`src/rtl/fmul16_rsh_round.sv`:
```
// Right-shift (subnormal result) rounding stage for the F16 multiplier:
// two-stage valid/ready pipeline producing rounded fraction, exponent and flags.

module fmul16_rsh_lgs_mask #(
  parameter int TW = 11
) (
  input  logic [21:0]   sig_i,
  input  logic [4:0]    pos_i,
  output logic          l_o,
  output logic          g_o,
  output logic          s_o,
  output logic [TW-1:0] trunc_o
);
  logic [31:0] ext_s;
  logic [31:0] low_mask_s;

  // Zero-extend so indices above 21 read as 0; pos_i is always >= 10.
  always_comb begin
    ext_s      = {10'd0, sig_i};
    low_mask_s = (32'd1 << (pos_i - 5'd1)) - 32'd1;
    l_o        = ext_s[pos_i];
    g_o        = ext_s[pos_i - 5'd1];
    s_o        = |(ext_s & low_mask_s);
    trunc_o    = TW'(ext_s >> pos_i);
  end
endmodule

module fmul16_rsh_round (
  input  logic        clk,
  input  logic        rst_n,
  input  logic        in_valid_i,
  output logic        in_ready_o,
  input  logic [21:0] sig_mul_i,
  input  logic [3:0]  rsh_num_i,
  input  logic        sign_i,
  input  logic [2:0]  rm_i,
  output logic        out_valid_o,
  input  logic        out_ready_i,
  output logic        sign_o,
  output logic [4:0]  exp_o,
  output logic [9:0]  frac_o,
  output logic        inexact_o,
  output logic        underflow_o
);
  typedef enum logic [2:0] {
    RM_RNE = 3'd0,
    RM_RTZ = 3'd1,
    RM_RDN = 3'd2,
    RM_RUP = 3'd3,
    RM_RMM = 3'd4
  } rm_e;

  function automatic logic round_up(input rm_e rm, input logic sgn,
                                    input logic l, input logic g, input logic s);
    logic up;
    case (rm)
      RM_RNE:  up = g & (l | s);
      RM_RTZ:  up = 1'b0;
      RM_RDN:  up = sgn & (g | s);
      RM_RUP:  up = ~sgn & (g | s);
      RM_RMM:  up = g;
      default: up = 1'b0;
    endcase
    return up;
  endfunction

  logic [3:0]  r_s;
  logic [4:0]  pos_s, pos_uf_s;
  logic        l_s, g_s, s_s, lu_s, gu_s, su_s;
  logic [10:0] trunc_s;
  logic [11:0] trunc_uf_s;
  rm_e         rm_dec_s;

  // Shift amount 0 behaves as 1; out-of-range modes fall back to RNE.
  always_comb begin
    r_s      = (rsh_num_i == 4'd0) ? 4'd1 : rsh_num_i;
    pos_s    = 5'd10 + {1'b0, r_s};
    pos_uf_s = 5'd9 + {1'b0, r_s};
    case (rm_i)
      3'd0:    rm_dec_s = RM_RNE;
      3'd1:    rm_dec_s = RM_RTZ;
      3'd2:    rm_dec_s = RM_RDN;
      3'd3:    rm_dec_s = RM_RUP;
      3'd4:    rm_dec_s = RM_RMM;
      default: rm_dec_s = RM_RNE;
    endcase
  end

  fmul16_rsh_lgs_mask #(.TW(11)) u_mask_main (
    .sig_i(sig_mul_i), .pos_i(pos_s),
    .l_o(l_s), .g_o(g_s), .s_o(s_s), .trunc_o(trunc_s)
  );

  fmul16_rsh_lgs_mask #(.TW(12)) u_mask_uf (
    .sig_i(sig_mul_i), .pos_i(pos_uf_s),
    .l_o(lu_s), .g_o(gu_s), .s_o(su_s), .trunc_o(trunc_uf_s)
  );

  logic        s1_vld_q, s1_vld_d, s2_vld_q, s2_vld_d;
  logic        s1_l_q, s1_l_d, s1_g_q, s1_g_d, s1_s_q, s1_s_d;
  logic        s1_lu_q, s1_lu_d, s1_gu_q, s1_gu_d, s1_su_q, s1_su_d;
  logic [10:0] s1_trunc_q, s1_trunc_d;
  logic [11:0] s1_trunc_uf_q, s1_trunc_uf_d;
  logic        s1_sign_q, s1_sign_d;
  rm_e         s1_rm_q, s1_rm_d;
  logic        sign_q, sign_d, inexact_q, inexact_d, underflow_q, underflow_d;
  logic [4:0]  exp_q, exp_d;
  logic [9:0]  frac_q, frac_d;
  logic        s2_ready_s, s1_load_s, s2_load_s, rup_s, rup_uf_s;
  logic [10:0] rounded_s;
  logic [12:0] rounded_uf_s;

  // Handshake and next-state for both stages; data moves only on load.
  always_comb begin
    s2_ready_s   = ~s2_vld_q | out_ready_i;
    in_ready_o   = ~s1_vld_q | s2_ready_s;
    s1_load_s    = in_valid_i & in_ready_o;
    s2_load_s    = s1_vld_q & s2_ready_s;
    rup_s        = round_up(s1_rm_q, s1_sign_q, s1_l_q, s1_g_q, s1_s_q);
    rup_uf_s     = round_up(s1_rm_q, s1_sign_q, s1_lu_q, s1_gu_q, s1_su_q);
    rounded_s    = s1_trunc_q + {10'd0, rup_s};
    rounded_uf_s = {1'b0, s1_trunc_uf_q} + {12'd0, rup_uf_s};

    s1_l_d = s1_l_q; s1_g_d = s1_g_q; s1_s_d = s1_s_q;
    s1_lu_d = s1_lu_q; s1_gu_d = s1_gu_q; s1_su_d = s1_su_q;
    s1_trunc_d = s1_trunc_q; s1_trunc_uf_d = s1_trunc_uf_q;
    s1_sign_d = s1_sign_q; s1_rm_d = s1_rm_q;
    sign_d = sign_q; exp_d = exp_q; frac_d = frac_q;
    inexact_d = inexact_q; underflow_d = underflow_q;

    if (s1_load_s) begin
      s1_vld_d      = 1'b1;
      s1_l_d        = l_s;
      s1_g_d        = g_s;
      s1_s_d        = s_s;
      s1_lu_d       = lu_s;
      s1_gu_d       = gu_s;
      s1_su_d       = su_s;
      s1_trunc_d    = trunc_s;
      s1_trunc_uf_d = trunc_uf_s;
      s1_sign_d     = sign_i;
      s1_rm_d       = rm_dec_s;
    end else if (s2_load_s) begin
      s1_vld_d = 1'b0;
    end else begin
      s1_vld_d = s1_vld_q;
    end

    if (s2_load_s) begin
      s2_vld_d    = 1'b1;
      sign_d      = s1_sign_q;
      exp_d       = {4'b0, rounded_s[10]};
      frac_d      = rounded_s[9:0];
      inexact_d   = s1_g_q | s1_s_q;
      // Tiny when rounding at one position finer still stays below 2^11.
      underflow_d = (rounded_uf_s < 13'd2048) & (s1_g_q | s1_s_q);
    end else if (out_ready_i) begin
      s2_vld_d = 1'b0;
    end else begin
      s2_vld_d = s2_vld_q;
    end
  end

  // Pipeline registers with synchronous reset clearing all state.
  always_ff @(posedge clk) begin
    if (!rst_n) begin
      s1_vld_q <= 1'b0; s2_vld_q <= 1'b0;
      s1_l_q <= 1'b0; s1_g_q <= 1'b0; s1_s_q <= 1'b0;
      s1_lu_q <= 1'b0; s1_gu_q <= 1'b0; s1_su_q <= 1'b0;
      s1_trunc_q <= 11'd0; s1_trunc_uf_q <= 12'd0;
      s1_sign_q <= 1'b0; s1_rm_q <= RM_RNE;
      sign_q <= 1'b0; exp_q <= 5'd0; frac_q <= 10'd0;
      inexact_q <= 1'b0; underflow_q <= 1'b0;
    end else begin
      s1_vld_q <= s1_vld_d; s2_vld_q <= s2_vld_d;
      s1_l_q <= s1_l_d; s1_g_q <= s1_g_d; s1_s_q <= s1_s_d;
      s1_lu_q <= s1_lu_d; s1_gu_q <= s1_gu_d; s1_su_q <= s1_su_d;
      s1_trunc_q <= s1_trunc_d; s1_trunc_uf_q <= s1_trunc_uf_d;
      s1_sign_q <= s1_sign_d; s1_rm_q <= s1_rm_d;
      sign_q <= sign_d; exp_q <= exp_d; frac_q <= frac_d;
      inexact_q <= inexact_d; underflow_q <= underflow_d;
    end
  end

  // Outputs come straight from stage-2 flops.
  always_comb begin
    out_valid_o = s2_vld_q;
    sign_o      = sign_q;
    exp_o       = exp_q;
    frac_o      = frac_q;
    inexact_o   = inexact_q;
    underflow_o = underflow_q;
  end
endmodule

```
`config.mk`:
```
export PLATFORM = ihp-sg13g2
export DESIGN_NAME = fmul16_rsh_round
export DESIGN_NICKNAME = d
export VERILOG_FILES = /design/src/rtl/fmul16_rsh_round.sv
export SDC_FILE = /design/constraint.sdc
export NUM_CORES = 1
export LEC_CHECK = 0
export BUFFER_PORTS_ARGS = -buffer_cell sg13g2_buf_2
export CAP_MARGIN = 20
export CORE_UTILIZATION = 50
export DETAILED_ROUTE_END_ITERATION = 6
export PLACE_DENSITY = 0.73
export SYNTH_ARGS = -nofsm -noshare
export SYNTH_HDL_FRONTEND = slang
export SYNTH_SLANG_ARGS = --single-unit
export TNS_END_PERCENT = 5
```
`constraint.sdc`:
```
create_clock -name clk -period 2.25 [get_ports clk]
set_clock_uncertainty 0.05 [all_clocks]
set_input_delay 0.225 -clock clk [delete_from_list [all_inputs] [get_ports clk]]
set_output_delay 0.225 -clock clk [all_outputs]
set_load 0.02 [all_outputs]
```
`ihp-sg13g2_excerpts/config.mk`:
```
# From ihp-sg13g2/config.mk (excerpt)
# A value set with ?= is a default, which the design's own settings replace.
export DONT_USE_CELLS += \
sg13g2_lgcp_1 \
sg13g2_sighold \
sg13g2_slgcp_1 \
sg13g2_dfrbp_2
export IO_PLACER_V ?= Metal2
export IO_PLACER_H ?= Metal3
export CORE_MARGIN ?= 17.5
export PLACE_DENSITY ?= 0.65
export MIN_ROUTING_LAYER    ?= Metal2
export MAX_ROUTING_LAYER    ?= Metal5
```
`ihp-sg13g2_excerpts/tech.lef`:
```
# From ihp-sg13g2/lef/sg13g2_tech.lef (excerpt)
LAYER Metal1
  TYPE ROUTING ;
  DIRECTION HORIZONTAL ;
  PITCH 0.42 ;
  WIDTH 0.16 ;
END Metal1
LAYER Metal2
  TYPE ROUTING ;
  DIRECTION VERTICAL ;
  PITCH 0.48 ;
  WIDTH 0.20 ;
END Metal2
LAYER Metal3
  TYPE ROUTING ;
  DIRECTION HORIZONTAL ;
  PITCH 0.42 ;
  WIDTH 0.20 ;
END Metal3
LAYER Metal4
  TYPE ROUTING ;
  DIRECTION VERTICAL ;
  PITCH 0.48 ;
  WIDTH 0.20 ;
END Metal4
LAYER Metal5
  TYPE ROUTING ;
  DIRECTION HORIZONTAL ;
  PITCH 0.42 ;
  WIDTH 0.20 ;
END Metal5
# From ihp-sg13g2/lef/sg13g2_stdcell.lef (excerpt)
SITE CoreSite
  CLASS CORE ;
  SIZE 0.48 BY 3.78 ;
END CoreSite
```
`ihp-sg13g2_excerpts/setRC.tcl`:
```
# From ihp-sg13g2/setRC.tcl (excerpt)
# kohm/um and pF/um, for estimates until the routed wires are extracted.
set_layer_rc -layer Metal2 -resistance 2.53519E-03 -capacitance 1.69121E-04
set_layer_rc -layer Metal3 -resistance 1.54329E-03 -capacitance 1.82832E-04
set_layer_rc -layer Metal4 -resistance 6.31424E-04 -capacitance 1.66454E-04
set_layer_rc -layer Metal5 -resistance 6.84051E-04 -capacitance 8.57431E-05
set_wire_rc -signal -resistance 2.07259E-03 -capacitance 1.73072E-04
set_wire_rc -clock -resistance 2.48603E-03 -capacitance 1.44812E-04
```
`ihp-sg13g2_excerpts/cells.lib`:
```
/* Excerpt of the cell library that the flow read, with its values unchanged. Cells: for some kinds
   of gate, the type with the most total area after synthesis of the first run. It also covers part
   of the worst setup path after synthesis of the first run. Some of that path's arcs have their
   delay table, with only the index points near the path's slews and loads. Other cells, attributes
   and tables are omitted. */
/* ihp-sg13g2/lib/sg13g2_stdcell_typ_1p20V_25C.lib */
library (sg13g2_stdcell_typ_1p20V_25C) {
  delay_model : table_lookup;
  capacitive_load_unit (1,pf);
  leakage_power_unit : "1pW";
  time_unit : "1ns";
  voltage_unit : "1V";
  nom_temperature : 25;
  nom_voltage : 1.2;
  operating_conditions (sg13g2_stdcell_typ_1p20V_25C) {
    process : 1;
    temperature : 25;
    voltage : 1.2;
  }
  lu_table_template (TIMING_DELAY_7x7ds1) {
    variable_1 : input_net_transition;
    variable_2 : total_output_net_capacitance;
  }
  cell (sg13g2_a21oi_1) {
    area : 9.072;
    cell_leakage_power : 114.477;
    pin (Y) {
      direction : "output";
      function : "!((A1*A2)+B1)";
      max_capacitance : 0.3;
      timing () {
        related_pin : "A2";
        timing_sense : negative_unate;
        timing_type : combinational;
        cell_fall (TIMING_DELAY_7x7ds1) {
          index_1 ("0.0966, 0.174");
          index_2 ("0.001, 0.0234, 0.039");
          values ( \
            "0.0725252, 0.175583, 0.240124", \
            "0.0914559, 0.207923, 0.275062" \
          );
        }
      }
    }
    pin (A1) {
      direction : "input";
      capacitance : 0.00301392;
    }
    pin (A2) {
      direction : "input";
      capacitance : 0.00304949;
    }
    pin (B1) {
      direction : "input";
      capacitance : 0.00287829;
    }
  }
  cell (sg13g2_buf_2) {
    area : 9.072;
    pin (X) {
      direction : "output";
      function : "A";
      max_capacitance : 0.6;
      timing () {
        related_pin : "A";
        timing_sense : positive_unate;
        timing_type : combinational;
        cell_rise (TIMING_DELAY_7x7ds1) {
          index_1 ("0.0186, 0.0966, 0.174");
          index_2 ("0.001, 0.0468");
          values ( \
            "0.0560683, 0.126202", \
            "0.0935084, 0.164723", \
            "0.117733, 0.190429" \
          );
        }
      }
    }
    pin (A) {
      direction : "input";
      capacitance : 0.00261926;
    }
  }
  cell (sg13g2_dfrbpq_1) {
    area : 48.9888;
    cell_leakage_power : 510.516;
    pin (Q) {
      direction : "output";
      function : "IQ";
      max_capacitance : 0.3;
    }
    pin (CLK) {
      direction : "input";
      capacitance : 0.00276968;
    }
    pin (D) {
      direction : "input";
      capacitance : 0.00141962;
    }
    pin (RESET_B) {
      direction : "input";
      capacitance : 0.00508666;
    }
    ff (IQ,IQN) {
      clear : "RESET_B'";
      clocked_on : "CLK";
      next_state : "D";
    }
  }
  cell (sg13g2_mux2_1) {
    area : 18.144;
    cell_leakage_power : 246.339;
    pin (X) {
      direction : "output";
      function : "(!S*A0)+(S*A1)";
      max_capacitance : 0.3;
    }
    pin (A0) {
      direction : "input";
      capacitance : 0.00278055;
    }
    pin (A1) {
      direction : "input";
      capacitance : 0.00288461;
    }
    pin (S) {
      direction : "input";
      capacitance : 0.00505031;
    }
  }
  cell (sg13g2_nand3b_1) {
    area : 12.7008;
    pin (Y) {
      direction : "output";
      function : "!(!A_N*B*C)";
      max_capacitance : 0.3;
      timing () {
        related_pin : "A_N";
        timing_sense : positive_unate;
        timing_type : combinational;
        cell_rise (TIMING_DELAY_7x7ds1) {
          index_1 ("0.0186, 0.0966");
          index_2 ("0.001, 0.0234");
          values ( \
            "0.0549079, 0.1195", \
            "0.088347, 0.153572" \
          );
        }
      }
    }
    pin (A_N) {
      direction : "input";
      capacitance : 0.00222256;
    }
    pin (B) {
      direction : "input";
      capacitance : 0.00297309;
    }
    pin (C) {
      direction : "input";
      capacitance : 0.00298984;
    }
  }
  cell (sg13g2_nor2_1) {
    area : 7.2576;
    cell_leakage_power : 82.9235;
    pin (Y) {
      direction : "output";
      function : "!(A+B)";
      max_capacitance : 0.3;
    }
    pin (A) {
      direction : "input";
      capacitance : 0.00304068;
    }
    pin (B) {
      direction : "input";
      capacitance : 0.00291906;
    }
  }
  cell (sg13g2_nor4_1) {
    area : 10.8864;
    pin (Y) {
      direction : "output";
      function : "!(A+B+C+D)";
      max_capacitance : 0.3;
      timing () {
        related_pin : "D";
        timing_sense : negative_unate;
        timing_type : combinational;
        cell_rise (TIMING_DELAY_7x7ds1) {
          index_1 ("0.0966, 0.174");
          index_2 ("0.001, 0.0234");
          values ( \
            "0.0957404, 0.36616", \
            "0.114737, 0.393262" \
          );
        }
      }
    }
    pin (A) {
      direction : "input";
      capacitance : 0.00298675;
    }
    pin (B) {
      direction : "input";
      capacitance : 0.003003;
    }
    pin (C) {
      direction : "input";
      capacitance : 0.00297233;
    }
    pin (D) {
      direction : "input";
      capacitance : 0.00283259;
    }
  }
  cell (sg13g2_o21ai_1) {
    area : 9.072;
    cell_leakage_power : 126.64;
    pin (Y) {
      direction : "output";
      function : "!((A1+A2)*B1)";
      max_capacitance : 0.3;
    }
    pin (A1) {
      direction : "input";
      capacitance : 0.00337155;
    }
    pin (A2) {
      direction : "input";
      capacitance : 0.0033406;
    }
    pin (B1) {
      direction : "input";
      capacitance : 0.00320963;
    }
  }
}
```
# Use of the excerpt's cells after synthesis of the first run

Instances and area:

| library cell     | count | area (µm²) |
|---|---|---|
| dfrbpq_1         | 35    | 1714.6 |
| a21oi_1          | 45    | 408.2 |
| nor2_1           | 41    | 297.6 |
| o21ai_1          | 28    | 254.0 |
| mux2_1           | 13    | 235.9 |
| nor4_1           | 10    | 108.9 |
| nand3b_1         | 5     | 63.5 |
| buf_2            | 6     | 54.4 |
| other types (25) | 187   | 1781.4 |
| all cells        | 370   | 4918.5 |

# Slew, load and delay along the worst setup path after synthesis of the first run

No wires, ideal clock.

Path kind: input port to flip-flop
Arrival at the input port: 0.2250 ns

Arc by arc:

| library cell | pins   | edge in and out | slew at the input (ns) | fanout | load (pF) | cell delay (ns) |
|---|---|---|---|---|---|---|
| nand3b_1     | A_N->Y | rise->rise      | 0.0000                 | 1      | 0.0023    | 0.0506 |
| buf_1        | A->X   | rise->rise      | 0.0438                 | 5      | 0.0319    | 0.1500 |
| and2_1       | B->X   | rise->rise      | 0.1380                 | 1      | 0.0027    | 0.1183 |
| buf_2        | A->X   | rise->rise      | 0.0280                 | 9      | 0.0288    | 0.1032 |
| nand4_1      | A->Y   | rise->fall      | 0.0692                 | 2      | 0.0058    | 0.1134 |
| nor4_1       | D->Y   | fall->rise      | 0.1069                 | 1      | 0.0031    | 0.1237 |
| a21oi_1      | A2->Y  | rise->fall      | 0.1239                 | 1      | 0.0014    | 0.0813 |

Data arrival time: 0.9655 ns
Data required time: 2.0744 ns
Slack: 1.1089 ns

==> results of run 1 <==
## critical path, cell delays in order, from the launching register on
cell      delay [ns]
dfrbpq_1        0.21
nand3b_1        0.22
nand2_1         0.22
buf_1           0.20
buf_1           0.17
nand2_1         0.08
a221oi_1        0.15
## cell families after synthesis
group / Yosys count / synth area share, %
AND/OR/NAND/NOR: 174 / 31.9
AO/OA/AOI/OAI: 97 / 19.8
buffers and inverters: 45 / 7.16
flip-flops: 35 / 34.9
multiplexers: 13 / 4.80
XOR/XNOR: 4 / 1.18
other: 2 / 0.295
## cell usage in the layout (no fill, tap or decap), types with 2 or more instances in the layout
cell	instances
tielo	4
nor2b_1	11
dfrbpq_1	35
a22oi_1	8
mux2_1	13
and2_1	7
nand2_1	23
o21ai_1	28
nor3_1	18
inv_1	19
buf_1	31
nand4_1	7
nor2_1	41
buf_4	9
buf_2	49
a221oi_1	13
and3_1	6
nand2b_1	7
and4_1	2
nor4_1	10
a21oi_1	45
tiehi	35
a21o_1	3
or3_1	3
nand3b_1	5
xnor2_1	3
or2_1	6
nand3_1	25
## path summary, 6_finish.rpt
path                                 from  cells after the start  slack [ns]            end
worst max-delay path             s1_vld_q                      6        0.81  s1_trunc_q[6]
worst min-delay path               sign_i                      3        0.13      s1_sign_q
worst max register to register   s1_vld_q                      6        0.81  s1_trunc_q[6]
worst min register to register  frac_o[0]                      2        0.24      frac_o[0]
## stage by stage
stage | total power (uW) | cells | area [um2] | setup slack (ns) | hold slack [ns]
6_report | 1410 | 470 | 5740 | 0.814 | 0.129
5_1_grt | 1480 | 470 | 5740 | 0.680 | 0.101
4_1_cts | 1420 | 470 | 5740 | 0.838 | 0.111
3_5_place_dp | 1130 | 456 | 5580 | 0.714 | 0.230
3_3_place_gp | 1120 | 456 | 5580 | 0.783 | 0.230
2_1_floorplan | 1050 | 407 | 5190 | 1.11 | 0.239
## flip-flops by register name, summed over array words and instances, names as in the netlist
signal,flops
s1_gu_q,1
frac_o,10
exp_o,1
out_valid_o,1
s1_sign_q,1
s1_trunc_q,11
s1_vld_q,1
s1_s_q,1
s1_su_q,1
underflow_o,1
s1_rm_q,3
sign_o,1
inexact_o,1
s1_trunc_uf_q,1
## layer usage
metal   vias to the layer above  share of wire (%)  wire length (um)  GRT usage, %
Metal5                        -              0.064                 7             0
Metal4                        2                5.3               580         0.183
Metal1                     1510                  -                 -             -
Metal2                     1330                 51              5570          22.4
Metal3                       94                 44              4770          13.0
## power by group through the flow
stage,clock network [uW],logic [uW],registers (uW)
global placement,0,217,905
floorplan,0,142,908
CTS,305,221,897
global route,332,250,900
detailed placement,0,220,906
finish,293,224,897
## area by class of cell
cell class | count | area, um2
tie cells | 39 | 283
flip-flops and latches | 35 | 1710
clock buffers | 9 | 131
clock inverters | 5 | 27.2
repair buffers | 80 | 670
inverters | 14 | 76.2
fillers | 564 | 3610
multi-input cells | 288 | 2840
==> run summary, run 1 <==
status: finished clean
final WL: 10900 um
Int Power: 1120 uW
max-fanout violation count: 0
# rows: 25
Final Slew Violations: 0
worst endpoint data arrival time: 1.45 ns
FMAX: 696 MHz
Detailed Route Iter0 Violations: 271
period utilisation layout: 63.8%
WL/cell: 23.3 um
IO Port Bufs: 49
ANT nets after route: 0
max cap viols: 0
P_leak: 0.237 uW
post-cts sizing count: 0
Synth Flop Type: dfrbpq_1
Setup crit end kind: flip-flop
CORE AREA: 9340 um2
die extent in y: 134 um
via/cell ratio: 6.25
initial antenna violation count: 0
routability cong.: 0.540
register share of total power: 63.4%
Yosys Warn Count: 1
fraction of layout cells with a size suffix above 1: 12.8%
Startpoint Class: flip-flop
PD cells: 246 nW/um2
count leader, synth: a21oi_1
Worst Tran Pin Value: 0.238 ns
synth top area cells: dfrbpq_1 (35%), a21oi_1 (8.3%), nor2_1 (6.0%)
switching power total: 294 uW
Pre-Repair DR Iteration Count: 5
sequential area share after synthesis: 34.9%
RSZ-0062 raised after global routing: false
Clock Tree Root: buf_4
setup tns final: 0 ns
Max Buffers Root-to-Sink: 2
chip width: 134 um
Starting Density: 52.6%
Min-Delay Path Class: in2reg
dominant cell type by area after synthesis: dfrbpq_1
final hold violation count: 0
clock transition at the registers of the reported paths: 0.04 ns
sw frac: 20.8%
clk sink count: 35
vias: 2936
DRC viols: 0
ant diodes: 0
kind of critical path: reg2reg
# Taps: 0
synthesized flop and latch total: 35
Setup Fix Bufs, Post-CTS: 0
minimum clock period: 1.44 ns
largest fanout on the critical path: 8
all-layer global routing usage: 8.62%
die footprint: 18000 um2
global-route wire length before repair: 17900 um
Worst VDD drop: 3.28 mV
Boundary Pins: 54
vias in the first global route: 2912
Area Overhead vs Synth: 16.7%
Final nets: 501
Comb power frac: 15.8%
TritonCTS clock tree: done
mapped cell area: 4920 um2
Clock power frac: 20.7%
total grt overflow: 0
Yosys cell types: 33
number of H-tree levels: 3
Num CTS Buffers: 9
Util after Layout: 61.4%
Syn Inst Count: 370
CTS hold repair buffers: 0
setup violators final: 0
synth cell count leaders: a21oi_1 (45), nor2_1 (41), dfrbpq_1 (35)
DP HPWL: 8800 um
critical path required time: 2.27 ns
Clock Latency Late Sink: 0.22 ns
Worst slew margin: 90.5%
largest net degree at the start of global routing: 9
area share of the leading cell type in the synthesized netlist: 34.9%
Post-Syn Area per Cell: 13.3 um2
Note: power is estimated with default switching activity, not from simulation.
==> inputs of run 2 (changes only) <==
Settings changed: ABC_AREA set to 1, PLACE_DENSITY 0.73 to 0.77.
Clock period 2.25 ns to 1.28 ns, I/O delays scaled along.
==> run 2 against run 1 <==
Against the previous run: sequential power up 76%; synthesized cell count up 0.81%; combinational power up 70%; power up 76%; setup slack worse by 0.71 ns; hold slack worse by 0.079 ns; via count down 8.3%; non-clock buffer count up 6; die area down 5.0%; final cell count up 4.5%.
==> run summary, run 2 <==
status: finished clean
R2R setup slack: 0.10 ns
Yosys cell types: 32
largest net degree at the start of global routing: 9
grt Metal2 use: 19.2%
largest fanout on the critical path: 4
total grt overflow: 0
GR Metal4 Demand/Resource: 0%
Worst slew margin: 92.5%
Num CTS Buffers: 9
WL/cell: 19.6 um
finished layout cell area: 5570 um2
mapped cell area: 4580 um2
final hold violation count: 0
CTS hold repair buffers: 0
sequential area share after synthesis: 37.4%
P_leak: 0.209 uW
synth top area cells: dfrbpq_1 (37%), nand2_1 (10%), nand3_1 (8.9%)
Setup crit end kind: flip-flop
CORE AREA: 8620 um2
Clock Tree Root: buf_4
final WL: 9610 um
area occupied by multi-input gates: 2480 um2
filler cell count: 484
die extent in y: 131 um
minimum clock period: 1.18 ns
crit path to: frac_o[6]
Min-Delay Path Class: in2reg
Yosys Warn Count: 1
Reg with most FFs: s1_trunc_q
Syn Inst Count: 373
# Taps: 0
Post-Syn Area per Cell: 12.3 um2
FMAX: 850 MHz
max cap viols: 0
number of H-tree levels: 3
Detailed Route Iter0 Violations: 170
count leader, synth: nand2_1
Hold Path Stages: 3
max FFs per register: 11
reg2reg start: s1_rm_q[0]
global-route wire length before repair: 15300 um
Worst VDD drop: 4.05 mV
Final Slew Violations: 0
kind of critical path: reg2reg
routability cong.: 0.537
vias in the first global route: 2650
Boundary Pins: 54
Clock Latency Late Sink: 0.22 ns
ANT nets after route: 0
Pre-Repair DR Iteration Count: 4
commonest non-fill, non-tap cells in the layout: nand2_1 (64), buf_2 (54), nand3_1 (45), nor2_1 (42), inv_1 (40)
area share of the leading cell type in the synthesized netlist: 37.4%
FF/Latch Area: 1720 um2
GR peak layer: Metal2
Metal3 Track Usage GR: 12.7%
Area Overhead vs Synth: 21.4%
PD cells: 446 nW/um2
Max Buffers Root-to-Sink: 2
critical path required time: 1.32 ns
dominant cell type by area after synthesis: dfrbpq_1
clock transition at the registers of the reported paths: 0.04 ns
Starting Density: 53.2%
fraction of layout cells with a size suffix above 1: 16.1%
vias: 2693
TritonCTS clock tree: done
Startpoint Class: flip-flop
Util after Layout: 64.6%
Worst Tran Pin Value: 0.187 ns
crit path from: s1_rm_q[0]
commonest non-fill, non-tap cell in the layout: nand2_1
clk sink count: 35
worst endpoint data arrival time: 1.22 ns
Synth Flop Type: dfrbpq_1
die footprint: 17100 um2
ant diodes: 0
Post-DP Area: 5390 um2
# rows: 24
DP HPWL: 8010 um
synthesized flop and latch total: 35
all-layer global routing usage: 7.80%
Final nets: 522
reg-to-reg endpoint: frac_o[6]
initial antenna violation count: 0
chip width: 131 um
via/cell ratio: 5.48
IO Port Bufs: 49
DRC viols: 0
setup violators final: 0
max-fanout violation count: 0
synth cell count leaders: nand2_1 (64), nand3_1 (45), nor2_1 (42)
Reg2Reg Depth: 8
period utilisation layout: 91.9%
[run 2: layout make-up]
cell class,count,area share (%)
Multi-Input combinational cell,281,44.6
Sequential cell,35,30.8
Timing Repair Buffer,86,13.1
Tie cell,39,5.08
Inverter,36,3.55
Clock buffer,9,2.35
Clock inverter,5,0.489
[run 2: worst min-delay path by stage]
stage	slack (ns)	to	from
2_1_floorplan	0.17	s1_rm_q[2]	rst_n
3_3_place_gp	0.24	underflow_o	underflow_o
3_5_place_dp	0.25	s1_rm_q[2]	s1_rm_q[2]
4_1_cts	0.05	s1_rm_q[1]	rm_i[1]
5_1_grt	0.05	s1_rm_q[1]	rm_i[1]
6_report	0.05	s1_rm_q[1]	rm_i[1]
[run 2: critical path, cell delays in order, from the launching register on]
cell,delay (ns)
dfrbpq_2,0.20
xor2_1,0.12
nand3_1,0.15
a21oi_2,0.15
buf_2,0.12
nand3_1,0.09
nand2b_1,0.06
nand2_1,0.06
a21oi_1,0.06
[run 2: logic make-up after synthesis]
group	after synthesis	synth area share [%]
AOI/OAI and AO/OA	70	14.1
xor gates and xnor gates	8	2.53
buffers and inverters	55	8.27
DFF	35	37.4
other	2	0.317
and+or+nand+nor	203	37.4
[run 2: power breakdown]
group	switching, uW	internal, uW	total, uW
combinational	236	145	381
clock	256	269	525
sequential	28.1	1550	1580
total	520	1970	2490
[run 2: through the flow]
step           worst slack, ns  setup TNS [ns]  hold WS [ns]  std cells  total power (uW)
3_5_place_dp            0.0347               0         0.248        475              1970
3_3_place_gp            0.0432               0         0.244        475              1960
2_1_floorplan           0.0532               0         0.165        410              1840
6_report                 0.104               0        0.0499        491              2490
4_1_cts                 0.0716               0        0.0463        489              2500
5_1_grt               -0.00358        -0.00358        0.0491        491              2590
[run 2: routing by layer]
metal   wire (um)  share of wire [%]  up-vias
Metal2       4940                 51     1179
Metal1          -                  -     1449
Metal3       4330                 45       65
Metal5          0                  0        -
Metal4        339                3.5        0
[run 2: timing repair]
action | 4_1_cts | 5_1_grt
setup endpoints to repair | 0 | 3
setup buffers | 0 | 2
gates resized for setup | 0 | 3
==> inputs of run 3 (changes only) <==
Settings changed: RECOVER_POWER set to 25.
==> run 3 against run 2 <==
Against the previous run: clock-buffer cell count is the same; setup slack better by 0.00052 ns; flip-flop and latch count unchanged; sequential power barely moved; critical endpoint unchanged; final cell count is the same.
==> run summary, run 3 (synthesis results as in run 2) <==
IO Port Bufs: 49
Pre-Repair DR Iteration Count: 4
FMAX: 851 MHz
final WL: 9590 um
Final Slew Violations: 0
final hold violation count: 0
pre-CTS WS: 0.0347 ns
most frequent cell on the critical path: nand3_1
via/cell ratio: 5.51
# Taps: 0
commonest non-fill, non-tap cells in the layout: nand2_1 (64), nand3_1 (45), buf_1 (43), nor2_1 (42), buf_2 (42)
max cap viols: 0
Worst slew margin: 92.6%
slowest CP cell: dfrbpq_2
TritonCTS clock tree: done
crit path from: s1_rm_q[0]
largest fanout on the critical path: 4
fraction of layout cells with a size suffix above 1: 13.6%
ant diodes: 0
Boundary Pins: 54
P_leak: 0.208 uW
WL/cell: 19.5 um
Min-Delay Path Class: in2reg
# rows: 24
critical path required time: 1.32 ns
initial antenna violation count: 0
total grt overflow: 0
kind of critical path: reg2reg
Setup crit end kind: flip-flop
setup violators final: 0
commonest non-fill, non-tap cell in the layout: nand2_1
final worst slack: 0.104 ns
reg2reg start: s1_rm_q[0]
Starting Density: 53.2%
largest net degree at the start of global routing: 9
cell family with the largest share of critical-path delay: simple AND/OR/NAND/NOR gates
minimum clock period: 1.18 ns
routability cong.: 0.537
vias in the first global route: 2650
Num CTS Buffers: 9
die extent in y: 131 um
Max Buffers Root-to-Sink: 2
die footprint: 17100 um2
Reg with most FFs: s1_trunc_q
number of H-tree levels: 3
clock transition at the registers of the reported paths: 0.04 ns
Clock Tree Root: buf_4
max-fanout violation count: 0
PD cells: 447 nW/um2
all-layer global routing usage: 7.80%
total power: 2480 uW
Startpoint Class: flip-flop
CTS hold repair buffers: 0
status: finished clean
Min Hold Slack: 0.0498 ns
chip width: 131 um
vias: 2703
Area Overhead vs Synth: 21.0%
Clock Latency Late Sink: 0.22 ns
worst endpoint data arrival time: 1.22 ns
Worst VDD drop: 4.14 mV
Worst Tran Pin Value: 0.187 ns
clk sink count: 35
period utilisation layout: 91.9%
crit path cell chain: xor2_1 -> nand3_1 -> a21oi_2 -> buf_2 -> nand3_1 -> nand2b_1 -> nand2_1 -> a21oi_1
DP HPWL: 8010 um
Hold Crit Start: rm_i[1]
max FFs per register: 11
Final nets: 522
Detailed Route Iter0 Violations: 176
CORE AREA: 8620 um2
DRC viols: 0
ANT nets after route: 0
WP buf/inv: 1
global-route wire length before repair: 15300 um
max incr delay on CP: 0.20 ns
==> run 3: changes by cell type in the layout (fill, tap and decap cells not counted) <==
cell   delta
buf_1    +12
buf_2    -12
==> run 3: power by group <==
part	internal (uW)	switching (uW)
combinational	141	237
clock	269	255
sequential	1550	27.7
total	1960	519
==> run 3: cell type report <==
| class | instances | area, um2 |
|---|---|---|
| fill | 494 | 3080 |
| multi-input combinational | 281 | 2480 |
| sequential | 35 | 1720 |
| timing repair buffer | 86 | 708 |
| tie | 39 | 283 |
| inverter | 36 | 198 |
| clock buffer | 9 | 131 |
| clock inverter | 5 | 27.2 |
==> run 3: repair_timing <==
item | 4_1_cts | 5_1_grt
setup buffers | 0 | 2
resized for setup | 0 | 3
setup endpoints to repair | 0 | 3
==> run 3: path summary, 6_finish.rpt <==
path	cells after the start	endpoint	slack (ns)
worst max-delay path	8	frac_o[6]	0.10
worst min-delay path	3	s1_rm_q[1]	0.05
worst max register to register	8	frac_o[6]	0.10
worst min register to register	2	frac_o[5]	0.26
==> run 3: per-layer routing <==
metal   share of wire, %  GRT usage, %  vias to the layer above  wire length (um)
Metal1                 -             -                     1450                 -
Metal2                51          19.2                     1183              4920
Metal3                45          12.7                       70              4320
Metal4               3.7             0                        0               350
Metal5                 0             0                        -                 0
==> run 3: tightest hold or removal path, cell delays in order <==
cell	delay, ns
buf_2	0.06
a21oi_1	0.06
nor3_1	0.04
==> run 3: per-stage QoR <==
step	cells	TNS, ns	cell area, um2	utilization [%]
after floorplan	410	0	4850	-
after global placement	475	0	5390	62.5
after detailed placement	475	0	5390	62.5
after CTS	489	0	5540	64.3
after global routing	491	-0.00358	5550	64.3
final	491	0	5550	64.3
